This design was run with modified .lib files in place of the original ASAP7 PDK's. Gate delays, capacitances and power were changed (see the excerpt below), so these are not the results of the original ASAP7. The PDK's .lef, .gds and wire RC files are unchanged.

### config.mk
export PLATFORM = asap7
export DESIGN_NAME = m_pkt_tx
export DESIGN_NICKNAME = d
export VERILOG_FILES = /design/src/rtl/m_pkt_tx.sv
export SDC_FILE = /design/constraint.sdc
export NUM_CORES = 1
export LEC_CHECK = 0
export BC_NLDM_LIB_FILES = /design/modified/asap7sc7p5t_AO_RVT_FF_nldm_211120.lib /design/modified/asap7sc7p5t_INVBUF_RVT_FF_nldm_220122.lib /design/modified/asap7sc7p5t_OA_RVT_FF_nldm_211120.lib /design/modified/asap7sc7p5t_SIMPLE_RVT_FF_nldm_211120.lib /design/modified/asap7sc7p5t_SEQ_RVT_FF_nldm_220123.lib
export BUFFER_PORTS_ARGS = -buffer_cell BUFx3_ASAP7_75t_R
export CAP_MARGIN = 20
export CORE_ASPECT_RATIO = 0.75
export CORE_MARGIN = 1
export CORE_UTILIZATION = 45
export CORNER = BC
export CTS_CLUSTER_SIZE = 14
export DETAILED_ROUTE_END_ITERATION = 8
export GPL_TIMING_DRIVEN = 1
export MAX_ROUTING_LAYER = M5
export PLACE_DENSITY_LB_ADDON = 0.15
export SYNTH_ARGS = -nofsm -noshare
export SYNTH_HDL_FRONTEND = slang
export SYNTH_SLANG_ARGS = --single-unit
### constraint.sdc
# times in ps, capacitances in fF
create_clock -name clk_net -period 370 [get_ports clk_net]
set_input_delay 37 -clock clk_net [delete_from_list [all_inputs] [get_ports clk_net]]
set_output_delay 37 -clock clk_net [all_outputs]
set_load 5 [all_outputs]
### src/rtl/m_pkt_tx.sv
// Net-side packet transmitter: turns a byte-length descriptor plus a stream of
// source data words into a framed vld/sop/eop/length/data word stream.
module m_pkt_tx #(
  parameter int unsigned DATA_W     = 64,
  parameter int unsigned LEN_W      = 16,
  parameter int unsigned MAX_LEN    = 1536,
  parameter int unsigned IPG_CYCLES = 2
) (
  input  logic              clk_net,
  input  logic              rst_net,
  input  logic              desc_vld_w,
  input  logic [LEN_W-1:0]  desc_len_w,
  output logic              desc_rdy_w,
  input  logic              dat_vld_w,
  input  logic [DATA_W-1:0] dat_data_w,
  output logic              dat_rdy_w,
  output logic              out_vld_r,
  output logic              out_sop_r,
  output logic              out_eop_r,
  output logic [LEN_W-1:0]  out_length_r,
  output logic [DATA_W-1:0] out_data_r,
  output logic              err_len_r,
  output logic [31:0]       tx_pkt_cnt_r
);

  localparam int unsigned BYTES = DATA_W / 8;
  localparam int unsigned GAP_W = (IPG_CYCLES > 0) ? $clog2(IPG_CYCLES + 1) : 1;

  typedef enum logic [1:0] {IDLE, XFER, GAP} state_t;

  state_t              state_q, state_d;
  logic [LEN_W-1:0]    len_q, len_d;
  logic [LEN_W-1:0]    words_rem_q, words_rem_d;
  logic                first_q, first_d;
  logic [GAP_W-1:0]    gap_cnt_q, gap_cnt_d;
  logic                out_vld_q, out_vld_d;
  logic                out_sop_q, out_sop_d;
  logic                out_eop_q, out_eop_d;
  logic [LEN_W-1:0]    out_length_q, out_length_d;
  logic [DATA_W-1:0]   out_data_q, out_data_d;
  logic                err_len_q, err_len_d;
  logic [31:0]         tx_pkt_cnt_q, tx_pkt_cnt_d;

  logic [31:0]         tail;
  logic [DATA_W-1:0]   masked_data;
  logic                last_beat;
  logic                len_bad;
  logic [LEN_W-1:0]    desc_words;

  assign desc_rdy_w = (state_q == IDLE);
  assign dat_rdy_w  = (state_q == XFER);

  assign len_bad    = (desc_len_w == '0) || (32'(desc_len_w) > MAX_LEN);
  assign desc_words = LEN_W'((32'(desc_len_w) + BYTES - 1) / BYTES);
  assign last_beat  = (words_rem_q == LEN_W'(1));

  // Zero the bytes past the packet end; only applied to the eop word.
  always_comb begin
    masked_data = dat_data_w;
    tail        = 32'(len_q) % BYTES;
    for (int unsigned b = 0; b < BYTES; b++) begin
      if ((tail != 32'd0) && (b >= tail)) masked_data[8*b +: 8] = 8'h00;
    end
  end

  always_comb begin
    state_d      = state_q;
    len_d        = len_q;
    words_rem_d  = words_rem_q;
    first_d      = first_q;
    gap_cnt_d    = gap_cnt_q;
    out_vld_d    = 1'b0;
    out_sop_d    = 1'b0;
    out_eop_d    = 1'b0;
    out_length_d = out_length_q;
    out_data_d   = '0;
    err_len_d    = 1'b0;
    tx_pkt_cnt_d = tx_pkt_cnt_q;

    case (state_q)
      IDLE: begin
        if (desc_vld_w) begin
          if (len_bad) begin
            err_len_d = 1'b1;
          end else begin
            len_d       = desc_len_w;
            words_rem_d = desc_words;
            first_d     = 1'b1;
            state_d     = XFER;
          end
        end
      end
      XFER: begin
        if (dat_vld_w) begin
          out_vld_d    = 1'b1;
          out_sop_d    = first_q;
          out_eop_d    = last_beat;
          out_length_d = len_q;
          out_data_d   = last_beat ? masked_data : dat_data_w;
          words_rem_d  = words_rem_q - LEN_W'(1);
          first_d      = 1'b0;
          if (last_beat) begin
            tx_pkt_cnt_d = tx_pkt_cnt_q + 32'd1;
            if (IPG_CYCLES == 0) begin
              state_d = IDLE;
            end else begin
              state_d   = GAP;
              gap_cnt_d = GAP_W'(IPG_CYCLES);
            end
          end
        end
      end
      GAP: begin
        gap_cnt_d = gap_cnt_q - GAP_W'(1);
        if (gap_cnt_q <= GAP_W'(1)) state_d = IDLE;
      end
      default: state_d = IDLE;
    endcase
  end

  always_ff @(posedge clk_net or posedge rst_net) begin
    if (rst_net) begin
      state_q      <= IDLE;
      len_q        <= '0;
      words_rem_q  <= '0;
      first_q      <= 1'b0;
      gap_cnt_q    <= '0;
      out_vld_q    <= 1'b0;
      out_sop_q    <= 1'b0;
      out_eop_q    <= 1'b0;
      out_length_q <= '0;
      out_data_q   <= '0;
      err_len_q    <= 1'b0;
      tx_pkt_cnt_q <= '0;
    end else begin
      state_q      <= state_d;
      len_q        <= len_d;
      words_rem_q  <= words_rem_d;
      first_q      <= first_d;
      gap_cnt_q    <= gap_cnt_d;
      out_vld_q    <= out_vld_d;
      out_sop_q    <= out_sop_d;
      out_eop_q    <= out_eop_d;
      out_length_q <= out_length_d;
      out_data_q   <= out_data_d;
      err_len_q    <= err_len_d;
      tx_pkt_cnt_q <= tx_pkt_cnt_d;
    end
  end

  assign out_vld_r    = out_vld_q;
  assign out_sop_r    = out_sop_q;
  assign out_eop_r    = out_eop_q;
  assign out_length_r = out_length_q;
  assign out_data_r   = out_data_q;
  assign err_len_r    = err_len_q;
  assign tx_pkt_cnt_r = tx_pkt_cnt_q;

endmodule

### asap7_excerpts/config.mk
# Excerpt of asap7/config.mk
# The design's config.mk overrides what is set with ?=.
export DONT_USE_CELLS          = *x1p*_ASAP7* *xp*_ASAP7*
export DONT_USE_CELLS          += SDF* ICG*
export PLACE_DENSITY ?= 0.60
export MIN_ROUTING_LAYER       ?= M2
export MIN_CLK_ROUTING_LAYER   ?= M4
export MAX_ROUTING_LAYER       ?= M7
### asap7_excerpts/tech.lef
# Excerpt of asap7/lef/asap7_tech_1x_201209.lef
LAYER M1
  TYPE ROUTING ;
  DIRECTION VERTICAL ;
  PITCH 0.036 ;
  WIDTH 0.018 ;
END M1
LAYER M2
  TYPE ROUTING ;
  DIRECTION HORIZONTAL ;
  WIDTH 0.018 ;
  PITCH 0.045 0.036 ;
END M2
LAYER M3
  TYPE ROUTING ;
  DIRECTION VERTICAL ;
  PITCH 0.036 ;
  WIDTH 0.018 ;
END M3
LAYER M4
  TYPE ROUTING ;
  DIRECTION HORIZONTAL ;
  PITCH 0.048 ;
  WIDTH 0.024 ;
END M4
LAYER M5
  TYPE ROUTING ;
  DIRECTION VERTICAL ;
  PITCH 0.048 ;
  WIDTH 0.024 ;
END M5
LAYER M6
  TYPE ROUTING ;
  DIRECTION HORIZONTAL ;
  PITCH 0.064 ;
  WIDTH 0.032 ;
END M6
LAYER M7
  TYPE ROUTING ;
  DIRECTION VERTICAL ;
  PITCH 0.064 ;
  WIDTH 0.032 ;
  TYPE ROUTING ;
  DIRECTION VERTICAL ;
END M7
# Excerpt of asap7/lef/asap7sc7p5t_28_R_1x_220121a.lef
SITE asap7sc7p5t
  CLASS CORE ;
  SIZE 0.054 BY 0.270 ;
END asap7sc7p5t
### asap7_excerpts/setRC.tcl
# Excerpt of asap7/setRC.tcl
# Resistance in kohm and capacitance in fF, per um of wire. Final timing uses extracted values instead.
set_layer_rc -layer M2 -resistance 4.62311E-02 -capacitance 1.84542E-01
set_layer_rc -layer M3 -resistance 3.63251E-02 -capacitance 1.53955E-01
set_layer_rc -layer M4 -resistance 2.03083E-02 -capacitance 1.89434E-01
set_layer_rc -layer M5 -resistance 1.93005E-02 -capacitance 1.71593E-01
set_layer_rc -layer M6 -resistance 1.18619E-02 -capacitance 1.76146E-01
set_layer_rc -layer M7 -resistance 1.25311E-02 -capacitance 1.47030E-01
set_wire_rc -signal -resistance 3.23151E-02 -capacitance 1.73323E-01
set_wire_rc -clock -resistance 5.13971E-02 -capacitance 1.44549E-01
### asap7_excerpts/modified/cells.lib
/* Modified .lib (not the original ASAP7 values) */
/* An excerpt, not the whole library; the values are the modified ones that the flow read. It holds,
   for a selection of cell families, the type with the most total area after synthesis (run 1). Some
   cells of the worst setup path after layout (run 1) are included. Delay tables are given for some
   arcs of that path, cut to the rows and columns near its slews and loads. Where several tables fit
   an arc's edges, the slowest sets its delay; tables that set no delay on this path are left out.
   The other tables are samples, cut to their first index points. All files have the units and
   conditions of the first. Everything else is left out. */
/* /design/modified/asap7sc7p5t_AO_RVT_FF_nldm_211120.lib (modified) */
library (asap7sc7p5t_AO_RVT_FF_nldm_211120) {
  delay_model : table_lookup;
  capacitive_load_unit (1,ff);
  leakage_power_unit : "1pW";
  time_unit : "1ps";
  voltage_unit : "1V";
  input_threshold_pct_fall : 50;
  input_threshold_pct_rise : 50;
  nom_voltage : 0.77;
  output_threshold_pct_fall : 50;
  output_threshold_pct_rise : 50;
  slew_lower_threshold_pct_fall : 10;
  slew_lower_threshold_pct_rise : 10;
  slew_upper_threshold_pct_fall : 90;
  slew_upper_threshold_pct_rise : 90;
  lu_table_template (delay_template_7x7_x1) {
    variable_1 : input_net_transition;
    variable_2 : total_output_net_capacitance;
  }
  cell (AO21x1_ASAP7_75t_R) {
    area : 0.08748;
    leakage_power () {
      value : 83.6554;
    }
    pin (Y) {
      direction : output;
      function : "(A1 * A2) + (B)";
      timing () {
        related_pin : "B";
        timing_sense : positive_unate;
        timing_type : combinational;
        when : "(!A1 * A2)";
        cell_fall (delay_template_7x7_x1) {
          index_1 ("10, 20");
          index_2 ("0.72, 1.44");
          values ( \
            "21.2529, 24.1367", \
            "24.0099, 26.9223" \
          );
        }
      }
    }
    pin (A1) {
      direction : input;
      capacitance : 0.669609;
    }
    pin (A2) {
      direction : input;
      capacitance : 0.684907;
    }
    pin (B) {
      direction : input;
      capacitance : 0.68522;
    }
  }
  cell (AO31x2_ASAP7_75t_R) {
    area : 0.23328;
    pin (Y) {
      direction : output;
      function : "(A1 * A2 * A3) + (B)";
      timing () {
        related_pin : "B";
        timing_sense : positive_unate;
        timing_type : combinational;
        when : "(A1 * A2 * !A3)";
        cell_fall (delay_template_7x7_x1) {
          index_1 ("10, 20, 40");
          index_2 ("11.52, 23.04, 46.08, 92.16");
          values ( \
            "38.315, 56.119, 91.4823, 162.059", \
            "42.2667, 60.0716, 95.4268, 166.016", \
            "48.1615, 66.0315, 101.394, 171.984" \
          );
        }
      }
    }
    pin (A1) {
      direction : input;
      capacitance : 1.33554;
    }
    pin (A2) {
      direction : input;
      capacitance : 1.25028;
    }
    pin (A3) {
      direction : input;
      capacitance : 1.23941;
    }
    pin (B) {
      direction : input;
      capacitance : 1.07565;
    }
  }
}
/* /design/modified/asap7sc7p5t_INVBUF_RVT_FF_nldm_220122.lib (modified) */
library (asap7sc7p5t_INVBUF_RVT_FF_nldm_211120) {
  lu_table_template (delay_template_7x7_x1) {
    variable_1 : input_net_transition;
    variable_2 : total_output_net_capacitance;
  }
  power_lut_template (power_template_7x7_x1) {
    variable_1 : input_transition_time;
    variable_2 : total_output_net_capacitance;
  }
  cell (BUFx2_ASAP7_75t_R) {
    area : 0.0729;
    leakage_power () {
      value : 40.8799;
    }
    pin (Y) {
      direction : output;
      function : "A";
      timing () {
        related_pin : "A";
        timing_sense : positive_unate;
        timing_type : combinational;
        cell_rise (delay_template_7x7_x1) {
          index_1 ("5, 10");
          index_2 ("1.44, 2.88, 5.76");
          values ( \
            "20.0195, 23.6274, 30.0252", \
            "22.425, 26.0238, 32.4254" \
          );
        }
      }
    }
    pin (A) {
      direction : input;
      capacitance : 0.507797;
    }
  }
  cell (INVx1_ASAP7_75t_R) {
    area : 0.04374;
    leakage_power () {
      value : 27.3976;
    }
    pin (Y) {
      direction : output;
      function : "!A";
      internal_power () {
        related_pin : "A";
        rise_power (power_template_7x7_x1) {
          index_1 ("5, 10");
          index_2 ("0.72, 1.44");
          values ( \
            "0.167042, 0.172038", \
            "0.160833, 0.163839" \
          );
        }
      }
    }
    pin (A) {
      direction : input;
      capacitance : 0.74525;
    }
  }
  cell (INVx2_ASAP7_75t_R) {
    area : 0.05832;
    pin (Y) {
      direction : output;
      function : "!A";
      timing () {
        related_pin : "A";
        timing_sense : negative_unate;
        timing_type : combinational;
        cell_fall (delay_template_7x7_x1) {
          index_1 ("40, 80, 160, 320");
          index_2 ("5.76, 11.52");
          values ( \
            "18.9277, 27.794", \
            "24.2972, 36.4168", \
            "30.908, 46.8902", \
            "38.6922, 60.1668" \
          );
        }
      }
    }
    pin (A) {
      direction : input;
      capacitance : 1.43929;
    }
  }
}
/* /design/modified/asap7sc7p5t_OA_RVT_FF_nldm_211120.lib (modified) */
library (asap7sc7p5t_OA_RVT_FF_nldm_211120) {
  lu_table_template (delay_template_7x7_x1) {
    variable_1 : input_net_transition;
    variable_2 : total_output_net_capacitance;
  }
  cell (OA211x2_ASAP7_75t_R) {
    area : 0.11664;
    pin (Y) {
      direction : output;
      function : "(A1 * B * C) + (A2 * B * C)";
      timing () {
        related_pin : "C";
        timing_sense : positive_unate;
        timing_type : combinational;
        when : "(A1 * A2 * B)";
        cell_fall (delay_template_7x7_x1) {
          index_1 ("80, 160");
          index_2 ("1.44, 2.88");
          values ( \
            "68.4807, 72.6504", \
            "91.939, 96.5262" \
          );
        }
      }
    }
    pin (A1) {
      direction : input;
      capacitance : 0.535754;
    }
    pin (A2) {
      direction : input;
      capacitance : 0.564715;
    }
    pin (B) {
      direction : input;
      capacitance : 0.432647;
    }
    pin (C) {
      direction : input;
      capacitance : 0.442788;
    }
  }
  cell (OA21x2_ASAP7_75t_R) {
    area : 0.10206;
    leakage_power () {
      value : 118.393;
    }
    pin (Y) {
      direction : output;
      function : "(A1 * B) + (A2 * B)";
    }
    pin (A1) {
      direction : input;
      capacitance : 0.612173;
    }
    pin (A2) {
      direction : input;
      capacitance : 0.642005;
    }
    pin (B) {
      direction : input;
      capacitance : 0.629958;
    }
  }
}
/* /design/modified/asap7sc7p5t_SIMPLE_RVT_FF_nldm_211120.lib (modified) */
library (asap7sc7p5t_SIMPLE_RVT_FF_nldm_250407) {
  lu_table_template (delay_template_7x7) {
    variable_1 : input_net_transition;
    variable_2 : total_output_net_capacitance;
  }
  power_lut_template (power_template_7x7) {
    variable_1 : input_transition_time;
    variable_2 : total_output_net_capacitance;
  }
  cell (AND2x2_ASAP7_75t_R) {
    area : 0.08748;
    cell_leakage_power : 86.82;
    leakage_power () {
      value : 86.82;
    }
    pin (Y) {
      direction : output;
      function : "(A * B)";
      timing () {
        related_pin : "A";
        timing_sense : positive_unate;
        timing_type : combinational;
        cell_rise (delay_template_7x7) {
          index_1 ("5, 10");
          index_2 ("1.44, 2.88, 5.76");
          values ( \
            "16.1258, 18.887, 23.6501", \
            "17.2021, 19.9607, 24.7176" \
          );
        }
      }
      internal_power () {
        related_pin : "B";
        rise_power (power_template_7x7) {
          index_1 ("5, 10");
          index_2 ("1.44, 2.88");
          values ( \
            "0.629447, 0.650466", \
            "0.619929, 0.638302" \
          );
        }
      }
    }
    pin (A) {
      direction : input;
      capacitance : 0.469387;
    }
    pin (B) {
      direction : input;
      capacitance : 0.478919;
    }
  }
  cell (NAND2x1_ASAP7_75t_R) {
    area : 0.08748;
    cell_leakage_power : 54.7671;
    leakage_power () {
      value : 54.7671;
    }
    pin (Y) {
      direction : output;
      function : "(!A) + (!B)";
      timing () {
        related_pin : "A";
        timing_sense : negative_unate;
        timing_type : combinational;
        cell_rise (delay_template_7x7) {
          index_1 ("5, 10, 20");
          index_2 ("0.72, 1.44");
          values ( \
            "11.6324, 14.6358", \
            "14.091, 17.1123", \
            "18.4414, 22.0363" \
          );
        }
      }
    }
    pin (A) {
      direction : input;
      capacitance : 0.917133;
    }
    pin (B) {
      direction : input;
      capacitance : 0.918467;
    }
  }
  cell (NOR2x1_ASAP7_75t_R) {
    area : 0.08748;
    cell_leakage_power : 22.4777;
    leakage_power () {
      value : 22.4777;
    }
    pin (Y) {
      direction : output;
      function : "(!A * !B)";
      timing () {
        related_pin : "A";
        timing_sense : negative_unate;
        timing_type : combinational;
        cell_rise (delay_template_7x7) {
          index_1 ("5, 10");
          index_2 ("0.72, 1.44");
          values ( \
            "8.85511, 11.3205", \
            "10.4457, 12.9898" \
          );
        }
      }
    }
    pin (A) {
      direction : input;
      capacitance : 0.969602;
    }
    pin (B) {
      direction : input;
      capacitance : 0.982729;
    }
  }
  cell (OR3x1_ASAP7_75t_R) {
    area : 0.08748;
    cell_leakage_power : 55.3331;
    leakage_power () {
      value : 55.3331;
    }
    pin (Y) {
      direction : output;
      function : "(A) + (B) + (C)";
      timing () {
        related_pin : "B";
        timing_sense : positive_unate;
        timing_type : combinational;
        cell_rise (delay_template_7x7) {
          index_1 ("10, 20, 40, 80");
          index_2 ("11.52, 23.04, 46.08");
          values ( \
            "41.4915, 72.2576, 133.736", \
            "43.7881, 74.559, 136.041", \
            "46.6821, 77.4584, 138.941", \
            "50.1552, 81.0134, 142.482" \
          );
        }
      }
    }
    pin (A) {
      direction : input;
      capacitance : 0.594862;
    }
    pin (B) {
      direction : input;
      capacitance : 0.558;
    }
    pin (C) {
      direction : input;
      capacitance : 0.588104;
    }
  }
  cell (TIEHIx1_ASAP7_75t_R) {
    area : 0.04374;
    cell_leakage_power : 0.700525;
    leakage_power () {
      value : 0.700525;
    }
    pin (H) {
      direction : output;
      function : "1";
    }
  }
  cell (XNOR2x2_ASAP7_75t_R) {
    area : 0.16038;
    cell_leakage_power : 108.055;
    leakage_power () {
      value : 108.055;
    }
    pin (Y) {
      direction : output;
      function : "(A * B) + (!A * !B)";
      timing () {
        related_pin : "A";
        timing_sense : non_unate;
        timing_type : combinational;
        cell_rise (delay_template_7x7) {
          index_1 ("5, 10");
          index_2 ("1.44, 2.88, 5.76");
          values ( \
            "32.9691, 36.5743, 43.0469", \
            "34.8062, 38.42, 44.886" \
          );
        }
      }
    }
    pin (A) {
      direction : input;
      capacitance : 0.833325;
    }
    pin (B) {
      direction : input;
      capacitance : 0.781042;
    }
  }
}
/* /design/modified/asap7sc7p5t_SEQ_RVT_FF_nldm_220123.lib (modified) */
library (asap7sc7p5t_SEQ_RVT_FF_nldm_220123) {
  lu_table_template (delay_template_7x7) {
    variable_1 : input_net_transition;
    variable_2 : total_output_net_capacitance;
  }
  power_lut_template (passive_power_template_7x1) {
    variable_1 : input_transition_time;
  }
  cell (DFFASRHQNx1_ASAP7_75t_R) {
    area : 0.37908;
    leakage_power () {
      value : 89.6154;
    }
    pin (QN) {
      direction : output;
      function : "IQN";
      timing () {
        related_pin : "CLK";
        timing_sense : non_unate;
        timing_type : rising_edge;
        cell_fall (delay_template_7x7) {
          index_1 ("5, 10, 20");
          index_2 ("2.88, 5.76");
          values ( \
            "49.0944, 59.2094", \
            "50.7092, 60.8211", \
            "53.6541, 63.7665" \
          );
        }
      }
    }
    pin (CLK) {
      direction : input;
      capacitance : 0.387427;
      internal_power () {
        when : "(!D * !RESETN * !SETN * !QN)";
        rise_power (passive_power_template_7x1) {
          index_1 ("5, 10, 20");
          values ( \
            "0.230805, 0.227465, 0.224231" \
          );
        }
      }
    }
    pin (D) {
      direction : input;
      capacitance : 0.48004;
    }
    pin (RESETN) {
      direction : input;
      capacitance : 0.61824;
    }
    pin (SETN) {
      direction : input;
      capacitance : 0.896634;
    }
    ff (IQN,IQNN) {
      clear : "!SETN";
      clocked_on : "CLK";
      next_state : "!D";
      preset : "!RESETN";
    }
  }
}
# results with the modified .lib
# The excerpt's cells in the synthesized netlist (run 1)
# synth_cell_usage
lib_cell,n,area_um2
DFFASRHQNx1,153,57.999
AND2x2,85,7.436
INVx1,151,6.605
XNOR2x2,26,4.170
OA21x2,33,3.368
NAND2x1,34,2.974
OR3x1,20,1.750
AO21x1,19,1.662
BUFx2,15,1.094
NOR2x1,12,1.050
AO31x2,1,0.233
OA211x2,2,0.233
INVx2,1,0.058
TIEHIx1,1,0.044
other types (20),146,16.811
total,699,105.486

# Worst setup path after layout (run 1), arc by arc
# Extracted parasitics: loads include the wires, and delays are computed at the effective capacitance, not at the whole load.
# layout_launch
kind,reg2reg
launch_clk_at_ps,95.9
# layout_arcs
lib_cell,pins,edge_in_out,wire_delay_in_ps,in_slew_ps,fanout,load_cap_fF,arc_delay_ps
DFFASRHQNx1,CLK->QN,rise->fall,0.0,18.6,5,4.34,58.0
INVx1,A->Y,fall->rise,0.6,37.7,4,2.65,20.4
OR3x1,B->Y,rise->rise,0.2,25.7,10,12.70,46.9
INVx2,A->Y,rise->fall,0.7,82.5,8,6.82,26.3
AO31x2,B->Y,fall->fall,1.0,36.8,29,35.17,79.5
OA211x2,C->Y,fall->fall,2.5,130.1,1,0.96,81.7
AO21x1,B->Y,fall->fall,0.1,18.0,1,0.57,22.8
# layout_path_end
arrival_ps,436.9
t_required_ps,458.9
setup_slack_ps,22.1

# results with the modified .lib
==> results of run 1 <==
-- synthesized netlist by cell type (2+ instances only) --
master and instances:
DFFASRHQNx1 153, INVx1 151, AND2x2 85, NAND2x1 34
OA21x2 33, AND3x1 30, XNOR2x2 26, AND4x1 22
OR3x1 20, AO21x1 19, BUFx2 15, AOI21x1 14
OAI21x1 13, NOR2x1 12, OR4x1 12, AND5x1 8
XNOR2x1 8, OR5x1 7, BUFx3 6, OR2x2 5
BUFx6f 4, AO32x1 3, AOI22x1 3, NOR3x1 3
AOI211x1 2, OA211x2 2, XOR2x2 2
-- per-layer routing --
layer	routed length (um)	global-route usage
M6	0	-
M7	0	-
M2	935	0.241
M5	114	0.0290
M3	1120	0.195
M4	271	0.0310
-- tightest hold or removal path, cell delays in order --
cell	delay, ps
BUFx2	16
BUFx3	25
AOI211x1	14
OR3x1	13
AOI22x1	9
-- logic make-up after synthesis --
| group | Yosys count | synth area share |
|---|---|---|
| DFF | 153 | 0.550 |
| xor gates and xnor gates | 36 | 0.0558 |
| buffers and inverters | 178 | 0.0865 |
| other | 1 | 0.000415 |
| AOI/OAI and AO/OA | 91 | 0.0948 |
| and+or+nand+nor | 240 | 0.213 |
-- repair_timing --
action | 4_1_cts | 5_1_grt
hold endpoints to repair | 169 | 9
hold buffers | 227 | 1
endpoints found under the setup margin | 0 | 0
-- sequential cells by signal (all words and copies together) (netlist names) --
signal / count
tx_pkt_cnt_r: 32
first_q: 1
len_q: 16
err_len_r: 1
out_sop_r: 1
words_rem_q: 16
out_vld_r: 1
gap_cnt_q: 2
out_eop_r: 1
state_q: 2
out_length_r: 16
out_data_r: 64
-- placed cells by master, fill, tap and decap left out, types with 2 or more instances in the layout --
cell,n
BUFx3,205
XNOR2x1,8
AOI21x1,14
AND4x1,22
INVx4,4
TIEHIx1,153
OA21x2,33
AO32x1,3
OA211x2,2
BUFx24,2
BUFx10,16
DFFASRHQNx1,153
AND3x1,30
OAI21x1,13
NOR3x1,3
AND5x1,8
OR2x2,5
BUFx2,228
INVx1,151
NAND2x1,34
AOI22x1,3
NOR2x1,12
OR3x1,20
INVx2,2
OR4x1,12
AOI211x1,2
XOR2x2,2
INVx3,5
OR5x1,7
AO21x1,19
AND2x2,85
XNOR2x2,26
-- area by class of cell --
cell class              count  area [um^2]
clock buffers              19         4.24
tie cells                 153         6.69
repair buffers            435         35.0
multi-input cells         367         38.3
well taps                  96         2.80
clock inverters            12        0.962
flip-flops and latches    153         58.0
fillers                  1227         75.4
inverters                 152         6.69
-- power by group --
part           internal (mW)  switching [mW]
Sequential             0.350          0.0299
Combinational          0.130           0.131
Clock                  0.301           0.229
Total                  0.781           0.390
-- worst max path at each step --
stage	startpoint	endpoint
after floorplan	state_q[1]$_DFFE_PP0P_	tx_pkt_cnt_r[31]$_DFFE_PP0P_
after global placement	state_q[1]$_DFFE_PP0P_	words_rem_q[1]$_DFFE_PP0P_
after detailed placement	state_q[1]$_DFFE_PP0P_	words_rem_q[1]$_DFFE_PP0P_
after CTS	state_q[1]$_DFFE_PP0P_	words_rem_q[1]$_DFFE_PP0P_
after global routing	state_q[1]$_DFFE_PP0P_	words_rem_q[1]$_DFFE_PP0P_
final	state_q[1]$_DFFE_PP0P_	words_rem_q[1]$_DFFE_PP0P_
-- metrics by stage --
step,area (um^2),std cells,utilization,setup slack [ps]
floorplan,112,851,-,106
global placement,131,1127,0.572,37.8
detailed placement,131,1127,0.572,30.4
CTS,152,1385,0.668,23.4
global route,153,1387,0.669,11.0
finish,153,1387,0.669,22.1
==> summary.md, run 1 <==
| Metric | Value |
|---|---|
| Outcome | `completed` |
| PnR Total Power | `1.17 mW` |
| Post-CTS Repair Setup Buffers | `0` |
| Slowest-stage cell, CP | `OA211x2` |
| Initial Util | `0.462` |
| Leakage | `55.1 nW` |
| PostCTS Resize Cnt | `0` |
| Levels on crit path | `6` |
| Peak VDD IR | `0.00421 V` |
| DRC | `0` |
| Crit end category | `flop` |
| Worst hold endpoint | `words_rem_q[8]$_DFFE_PP0P_` |
| Clk sinks | `153` |
| R2r endpoint | `words_rem_q[1]$_DFFE_PP0P_` |
| Largest net degree at the start of global routing | `86` |
| Crit share post-route | `0.940` |
| Asr flop ratio synth | `1.00` |
| Hold Vio Cnt, Final | `0` |
| CTS tree | `built` |
| Area growth syn-to-layout | `44.8%` |
| Slew headroom | `0.466` |
| Clock period minus worst slack | `348 ps` |
| Antenna Nets Post-Route | `0` |
| Max Cap Viol | `0` |
| Actual slew at the worst max-slew pin | `171 ps` |
| Critical R2R Launch | `state_q[1]$_DFFE_PP0P_` |
| Slew Limit Fails | `0` |
| DR pass1 iterations | `4` |
| Worst hold margin | `6.60 ps` |
| Worst EP required | `459 ps` |
| Syn Area/Cell | `0.151 um^2` |
| Antenna cells | `0` |
| Cell Area, Synth | `105 um^2` |
| Kind of critical path | `reg -> reg` |
| Worst-path clk slew | `19 ps` |
| Grt ovf | `0` |
| Post-DP HPWL | `1.65 mm` |
| Nets@finish | `1363` |
| Die Y | `15.3 um` |
| Die ar. | `300 um^2` |
| All-Layer GR Usage | `0.132` |
| # setup viols final | `0` |
| Worst skew pair latency | `97 ps` |
| H-tree levels | `4` |
| CP top delay family | `compound AO/OA/AOI/OAI gates` |
| Via density | `5.96` |
| Share of layout cells above drive strength 1 | `0.483` |
| Drt total wl | `2.44 mm` |
| Area leader, netlist | `DFFASRHQNx1` |
| Starting DRT DRC Count | `245` |
| Yosys cell types | `34` |
| Ranking of synthesized cells by area | `DFFASRHQNx1, AND2x2, INVx1, XNOR2x2, OA21x2` |
| Drt wl/cell | `1.76 um` |
| Vias in the first global route | `7932` |
| Clock root buffer master | `BUFx4` |
| Setup TNS Final | `0 ps` |
| CTS max path bufs | `2` |
| First-pass GRT wire length | `3.89 mm` |
| Top_reg_cell synth | `DFFASRHQNx1` |
| Crit path launch type | `flop` |
| IO buf count | `201` |
| Startpoint of the worst hold path | `desc_len_w[10]` |
| Layout Skew | `5.70 ps` |
| CP bufs+invs | `2` |
| Fmax | `2870 MHz` |
| Unrepaired setup endpoints after global routing | `no` |
| Register-to-register path setup slack | `22 ps` |
| I/O pins | `202` |
| Crit-path max cell delay | `82 ps` |
| R2R depth | `6` |
| Critical path, cell by cell | `INVx1 -> OR3x1 -> INVx2 -> AO31x2 -> OA211x2 -> AO21x1` |
| Final GP Congestion | `0.603` |
| Hold depth | `5` |
| Post-Syn Instances | `699` |
| CP max FO | `29` |
| Cts bufs inserted | `17` |
| Core Region | `228 um^2` |
| Pwr/cell area | `7670 mW/mm^2` |
| DR vias | `8267` |
| Share of the synthesized area in the top cell type | `0.550` |
| Crit path DAT | `437 ps` |
| Synthesized flop and latch total | `153` |
| Share of the yosys chip area belonging to registers | `0.550` |
| Rows | `48` |
| Synth Warn # | `1` |
| Hold WC Path Type | `in -> reg` |
| Die Wd | `19.7 um` |
Note: power is estimated with default switching activity, not from simulation.
==> run 2, diff against run 1 <==
RECOVER_POWER = 25   (was default)
# results with the modified .lib
==> run 2 against run 1 <==
Against the previous run: clock skew barely moved; utilization down 0.14 points; sequential power is essentially flat; largest cell class unchanged; wire length is essentially flat; critical path depth unchanged; critical path type unchanged; sequential share of layout area is 0.080 points higher; register-to-register slack hardly changed; maximum frequency increased by 0.37%; final cell count unchanged; sequential cell count unchanged.
==> summary.md, run 2 (synthesis results as in run 1) <==
| Metric | Value |
|---|---|
| FF+latch area | `58.0 um^2` |
| Unrepaired setup endpoints after global routing | `no` |
| Share of layout cells above drive strength 1 | `0.482` |
| IO buf count | `201` |
| Sequential power share | `0.325` |
| DR pass1 iterations | `4` |
| I/O pins | `202` |
| Slowest-stage cell, CP | `OA211x2` |
| DRC | `0` |
| DR WL M3 | `1.12 mm` |
| Startpoint of the worst hold path | `desc_len_w[10]` |
| Levels on crit path | `6` |
| Core Region | `228 um^2` |
| # fillers | `1234` |
| Area growth syn-to-layout | `44.5%` |
| Vias in the first global route | `7932` |
| Critical R2R Launch | `state_q[1]$_DFFE_PP0P_` |
| Multi-input logic area | `38.3 um^2` |
| Commonest cells after routing, fill and taps aside | `BUFx2, BUFx3, DFFASRHQNx1, TIEHIx1, INVx1` |
| Crit path launch type | `flop` |
| Leakage | `54.9 nW` |
| Worst EP required | `459 ps` |
| Nets@finish | `1363` |
| All-Layer GR Usage | `0.132` |
| CTS tree | `built` |
| Antenna Nets Post-Route | `0` |
| Comb power frac | `0.222` |
| Die Y | `15.3 um` |
| Drt total wl | `2.44 mm` |
| Actual slew at the worst max-slew pin | `284 ps` |
| Switch share | `0.332` |
| Setup TNS Final | `0 ps` |
| Layout Skew | `5.71 ps` |
| Fmax | `2880 MHz` |
| Most common cell after layout, fill and taps aside | `BUFx2` |
| Dpl ws | `30.4 ps` |
| Rows | `48` |
| Post-DP HPWL | `1.65 mm` |
| DR vias | `8254` |
| H-tree levels | `4` |
| Internal power | `0.780 mW` |
| Hold WC Path Type | `in -> reg` |
| Setup crit start | `state_q[1]$_DFFE_PP0P_` |
| R2R depth | `6` |
| Final GP Congestion | `0.603` |
| Die ar. | `300 um^2` |
| Post-CTS Repair Setup Buffers | `0` |
| Via density | `5.95` |
| Initial Util | `0.462` |
| Clock share of power | `0.453` |
| NetSw | `0.389 mW` |
| Crit share post-route | `0.937` |
| Clock root buffer master | `BUFx4` |
| Number of flip-flops in the largest register | `64` |
| Kind of critical path | `reg -> reg` |
| Final instance area | `152 um^2` |
| Crit-path max cell delay | `81 ps` |
| Clock period minus worst slack | `347 ps` |
| Drt wl/cell | `1.76 um` |
| Placed cell count | `1127` |
| Post-DP Area | `131 um^2` |
| Slew Limit Fails | `0` |
| Outcome | `completed` |
| Post-Layout Cell Count | `1387` |
| Critical path, cell by cell | `INVx1 -> OR3x1 -> INVx2 -> AO31x2 -> OA211x2 -> AO21x1` |
| Pwr/cell area | `7670 mW/mm^2` |
| # setup viols final | `0` |
| Starting DRT DRC Count | `252` |
| Peak VDD IR | `0.00419 V` |
| CP bufs+invs | `2` |
| Slew headroom | `0.113` |
| Die Wd | `19.7 um` |
| Routed wl M4 | `271 um` |
| Worst-path clk slew | `19 ps` |
| Clk sinks | `153` |
| Setup ws final | `23.3 ps` |
| Hold depth | `5` |
| Max Cap Viol | `0` |
| Crit end category | `flop` |
| First-pass GRT wire length | `3.89 mm` |
| CP top delay family | `compound AO/OA/AOI/OAI gates` |
| Grt ovf | `0` |
| Crit path DAT | `436 ps` |
| Antenna cells | `0` |
| CP max FO | `29` |
| CTS max path bufs | `2` |
| M2 wire length | `933 um` |
| Hold Vio Cnt, Final | `0` |
| Worst skew pair latency | `97 ps` |
| Largest net degree at the start of global routing | `86` |
| Cts bufs inserted | `17` |
## run 2: worst reg2reg max path, delay by kind of cell (launching register included)
family,cells,stage delay [ps]
compound gates,3,186
flops,1,58
buf+inv,2,48
simple gates,1,47
## run 2: final timing paths
kind / to / slack, ps
worst max-delay path: words_rem_q[1]$_DFFE_PP0P_ / 23
worst min-delay path: words_rem_q[8]$_DFFE_PP0P_ / 7
worst max register to register: words_rem_q[1]$_DFFE_PP0P_ / 23
worst min register to register: first_q$_DFFE_PP0P_ / 44
max in group asynchronous: out_data_r[28]$_DFF_PP0_ / 66
min in group asynchronous: out_data_r[37]$_DFF_PP0_ / 38
## run 2: layout make-up
class | instances | share of cell area
clock buffers | 19 | 0.0278
clock inverters | 12 | 0.00631
inverters | 152 | 0.0437
multi-input cells | 367 | 0.251
flip-flops and latches | 153 | 0.381
well taps | 96 | 0.0184
tie cells | 153 | 0.0439
repair buffers | 435 | 0.228
## run 2: timing repair
item | 4_1_cts | 5_1_grt
hold endpoints to repair | 169 | 9
setup endpoints to repair | 0 | 0
hold buffers | 227 | 1
resized for setup | 0 | 0
## run 2: power by group through the flow
stage / registers, mW / clock network [mW] / logic (mW)
floorplan: 0.384 / 0 / 0.154
global placement: 0.389 / 0 / 0.210
detailed placement: 0.389 / 0 / 0.211
CTS: 0.380 / 0.536 / 0.257
global route: 0.382 / 0.555 / 0.272
finish: 0.380 / 0.530 / 0.259
## run 2: through the flow
stage           util  total power, mW  hold slack (ps)
6_report       0.668             1.17             6.65
5_1_grt        0.668             1.21             4.64
4_1_cts        0.668             1.17             3.63
3_5_place_dp   0.572            0.601             43.6
3_3_place_gp   0.572            0.599             43.1
2_1_floorplan      -            0.538             35.7
## run 2: metal layers
| layer | up-vias | track usage | part of all wire |
|---|---|---|---|
| M5 | 0 | 0.0290 | 0.047 |
| M6 | 0 | - | 0 |
| M3 | 519 | 0.195 | 0.46 |
| M4 | 107 | 0.0310 | 0.11 |
| M7 | - | - | 0 |
| M1 | 3197 | - | - |
| M2 | 4431 | 0.241 | 0.38 |
==> run 3, diff against run 2 <==
CORE_UTILIZATION = 50   (was 45)
RECOVER_POWER = default   (was 25)
# results with the modified .lib
==> run 3 against run 2 <==
Against the previous run: critical path depth down 2; final cell count down 0.22%; via count up 2.6%; first-iteration DRC count fell by 18%; critical endpoint is now dat_rdy_w; highest routed layer unchanged.
==> summary.md, run 3 (synthesis results as in run 1) <==
| Metric | Value |
|---|---|
| Clk sinks | `153` |
| Hold Vio Cnt, Final | `0` |
| Crit-path max cell delay | `61 ps` |
| Critical path, cell by cell | `INVx1 -> NAND2x1 -> INVx1 -> BUFx3` |
| PostCTS Resize Cnt | `0` |
| Worst EP required | `333 ps` |
| All-Layer GR Usage | `0.151` |
| Post-DP HPWL | `1.63 mm` |
| Initial Util | `0.507` |
| Die ar. | `274 um^2` |
| DRC | `0` |
| # setup viols final | `0` |
| DR pass1 iterations | `4` |
| Post-Layout Cell Count | `1384` |
| Peak VDD IR | `0.00333 V` |
| First-pass GRT wire length | `4.04 mm` |
| IO buf count | `201` |
| Crit path launch type | `flop` |
| Worst hold margin | `4.54 ps` |
| CP top delay family | `buffers and inverters` |
| Pwr/cell area | `7680 mW/mm^2` |
| Antenna cells | `0` |
| Clock period minus worst slack | `314 ps` |
| Rows | `46` |
| Vias in the first global route | `7915` |
| Worst skew pair latency | `97 ps` |
| Final instance area | `153 um^2` |
| Starting DRT DRC Count | `207` |
| Via density | `6.12` |
| Cts bufs inserted | `17` |
| Clock root buffer master | `BUFx4` |
| Post-CTS Repair Setup Buffers | `0` |
| Slowest-stage cell, CP | `DFFASRHQNx1` |
| CP most frequent cell | `INVx1` |
| Die Y | `14.6 um` |
| Max Cap Viol | `0` |
| Placed cell count | `1127` |
| DR vias | `8469` |
| I/O pins | `202` |
| Nets@finish | `1364` |
| Grt ovf | `0` |
| Unrepaired setup endpoints after global routing | `no` |
| Actual slew at the worst max-slew pin | `165 ps` |
| Antenna Nets Post-Route | `0` |
| Kind of critical path | `reg -> out` |
| Core Region | `208 um^2` |
| Hold WC Path Type | `in -> reg` |
| Leakage | `55.1 nW` |
| Register-to-register path setup slack | `81 ps` |
| Layout Skew | `5.56 ps` |
| Setup TNS Final | `0 ps` |
| CTS tree | `built` |
| CTS max path bufs | `2` |
| Drt total wl | `2.56 mm` |
| Outcome | `completed` |
| Final GP Congestion | `0.616` |
| Drt wl/cell | `1.85 um` |
| Slew headroom | `0.485` |
| Number of flip-flops in the largest register | `64` |
| CP bufs+invs | `3` |
| Share of layout cells above drive strength 1 | `0.483` |
| Largest net degree at the start of global routing | `77` |
| Worst-path clk slew | `18 ps` |
| # fillers | `949` |
| Most common cell after layout, fill and taps aside | `BUFx2` |
| Fmax | `3190 MHz` |
| H-tree levels | `4` |
| Area growth syn-to-layout | `44.7%` |
| Post-DP Area | `131 um^2` |
| Crit end category | `primary output` |
| Crit share post-route | `0.848` |
| PnR Total Power | `1.17 mW` |
| Commonest cells after routing, fill and taps aside | `BUFx2, BUFx3, DFFASRHQNx1, TIEHIx1, INVx1` |
| Die Wd | `18.8 um` |
| Slew Limit Fails | `0` |
| Crit path DAT | `277 ps` |
| CP max FO | `12` |
[run 3: cell count changes in the layout (fill, tap and decap cells not counted), sizes merged]
cell  change
BUF       +1
[run 3: where the power goes]
| group | switching, mW | internal [mW] |
|---|---|---|
| registers | 0.0300 | 0.350 |
| logic | 0.132 | 0.129 |
| clock network | 0.230 | 0.300 |
| total | 0.392 | 0.780 |
[run 3: worst paths after layout]
check / startpoint / end / cells past startpoint
worst max-delay path: state_q[0]$_DFFE_PP0P_ / dat_rdy_w / 4
worst min-delay path: desc_len_w[12] / words_rem_q[9]$_DFFE_PP0P_ / 5
worst max register to register: state_q[1]$_DFFE_PP0P_ / words_rem_q[15]$_DFFE_PP0P_ / 7
worst min register to register: first_q$_DFFE_PP0P_ / first_q$_DFFE_PP0P_ / 1
max in group asynchronous: rst_net / state_q[1]$_DFFE_PP0P_ / 5
min in group asynchronous: rst_net / out_data_r[32]$_DFF_PP0_ / 4
[run 3: cell type report]
cell class / count / area, um^2 / share of cell area
timing repair buffer: 436 / 35.0 / 0.230
multi-input combinational: 367 / 38.3 / 0.251
clock buffer: 19 / 4.24 / 0.0278
clock inverter: 12 / 0.948 / 0.00621
inverter: 152 / 6.69 / 0.0439
tie: 153 / 6.69 / 0.0439
tap: 92 / 2.68 / 0.0176
sequential: 153 / 58.0 / 0.380
[run 3: metal layers]
layer,part of all wire,track usage,routed length [um]
M2,0.37,0.278,938
M3,0.48,0.232,1240
M4,0.11,0.0308,284
M5,0.038,0.0309,97
M6,0,-,0
M7,0,-,0
[run 3: timing repair]
| action | 4_1_cts | 5_1_grt |
|---|---|---|
| endpoints found under the setup margin | 0 | 0 |
| hold buffers | 226 | 0 |
| endpoints found under the hold margin | 160 | 0 |
[run 3: through the flow]
step	utilization	setup WS, ps
4_1_cts	0.734	56.8
6_report	0.734	56.4
2_1_floorplan	-	106
5_1_grt	0.734	43.1
3_5_place_dp	0.630	70.5
3_3_place_gp	0.630	72.1
[run 3: worst min-delay path, delay by kind of cell]
| family | cells | cell delay (ps) |
|---|---|---|
| simple gates | 1 | 21 |
| buf+inv | 2 | 25 |
| compound gates | 2 | 31 |
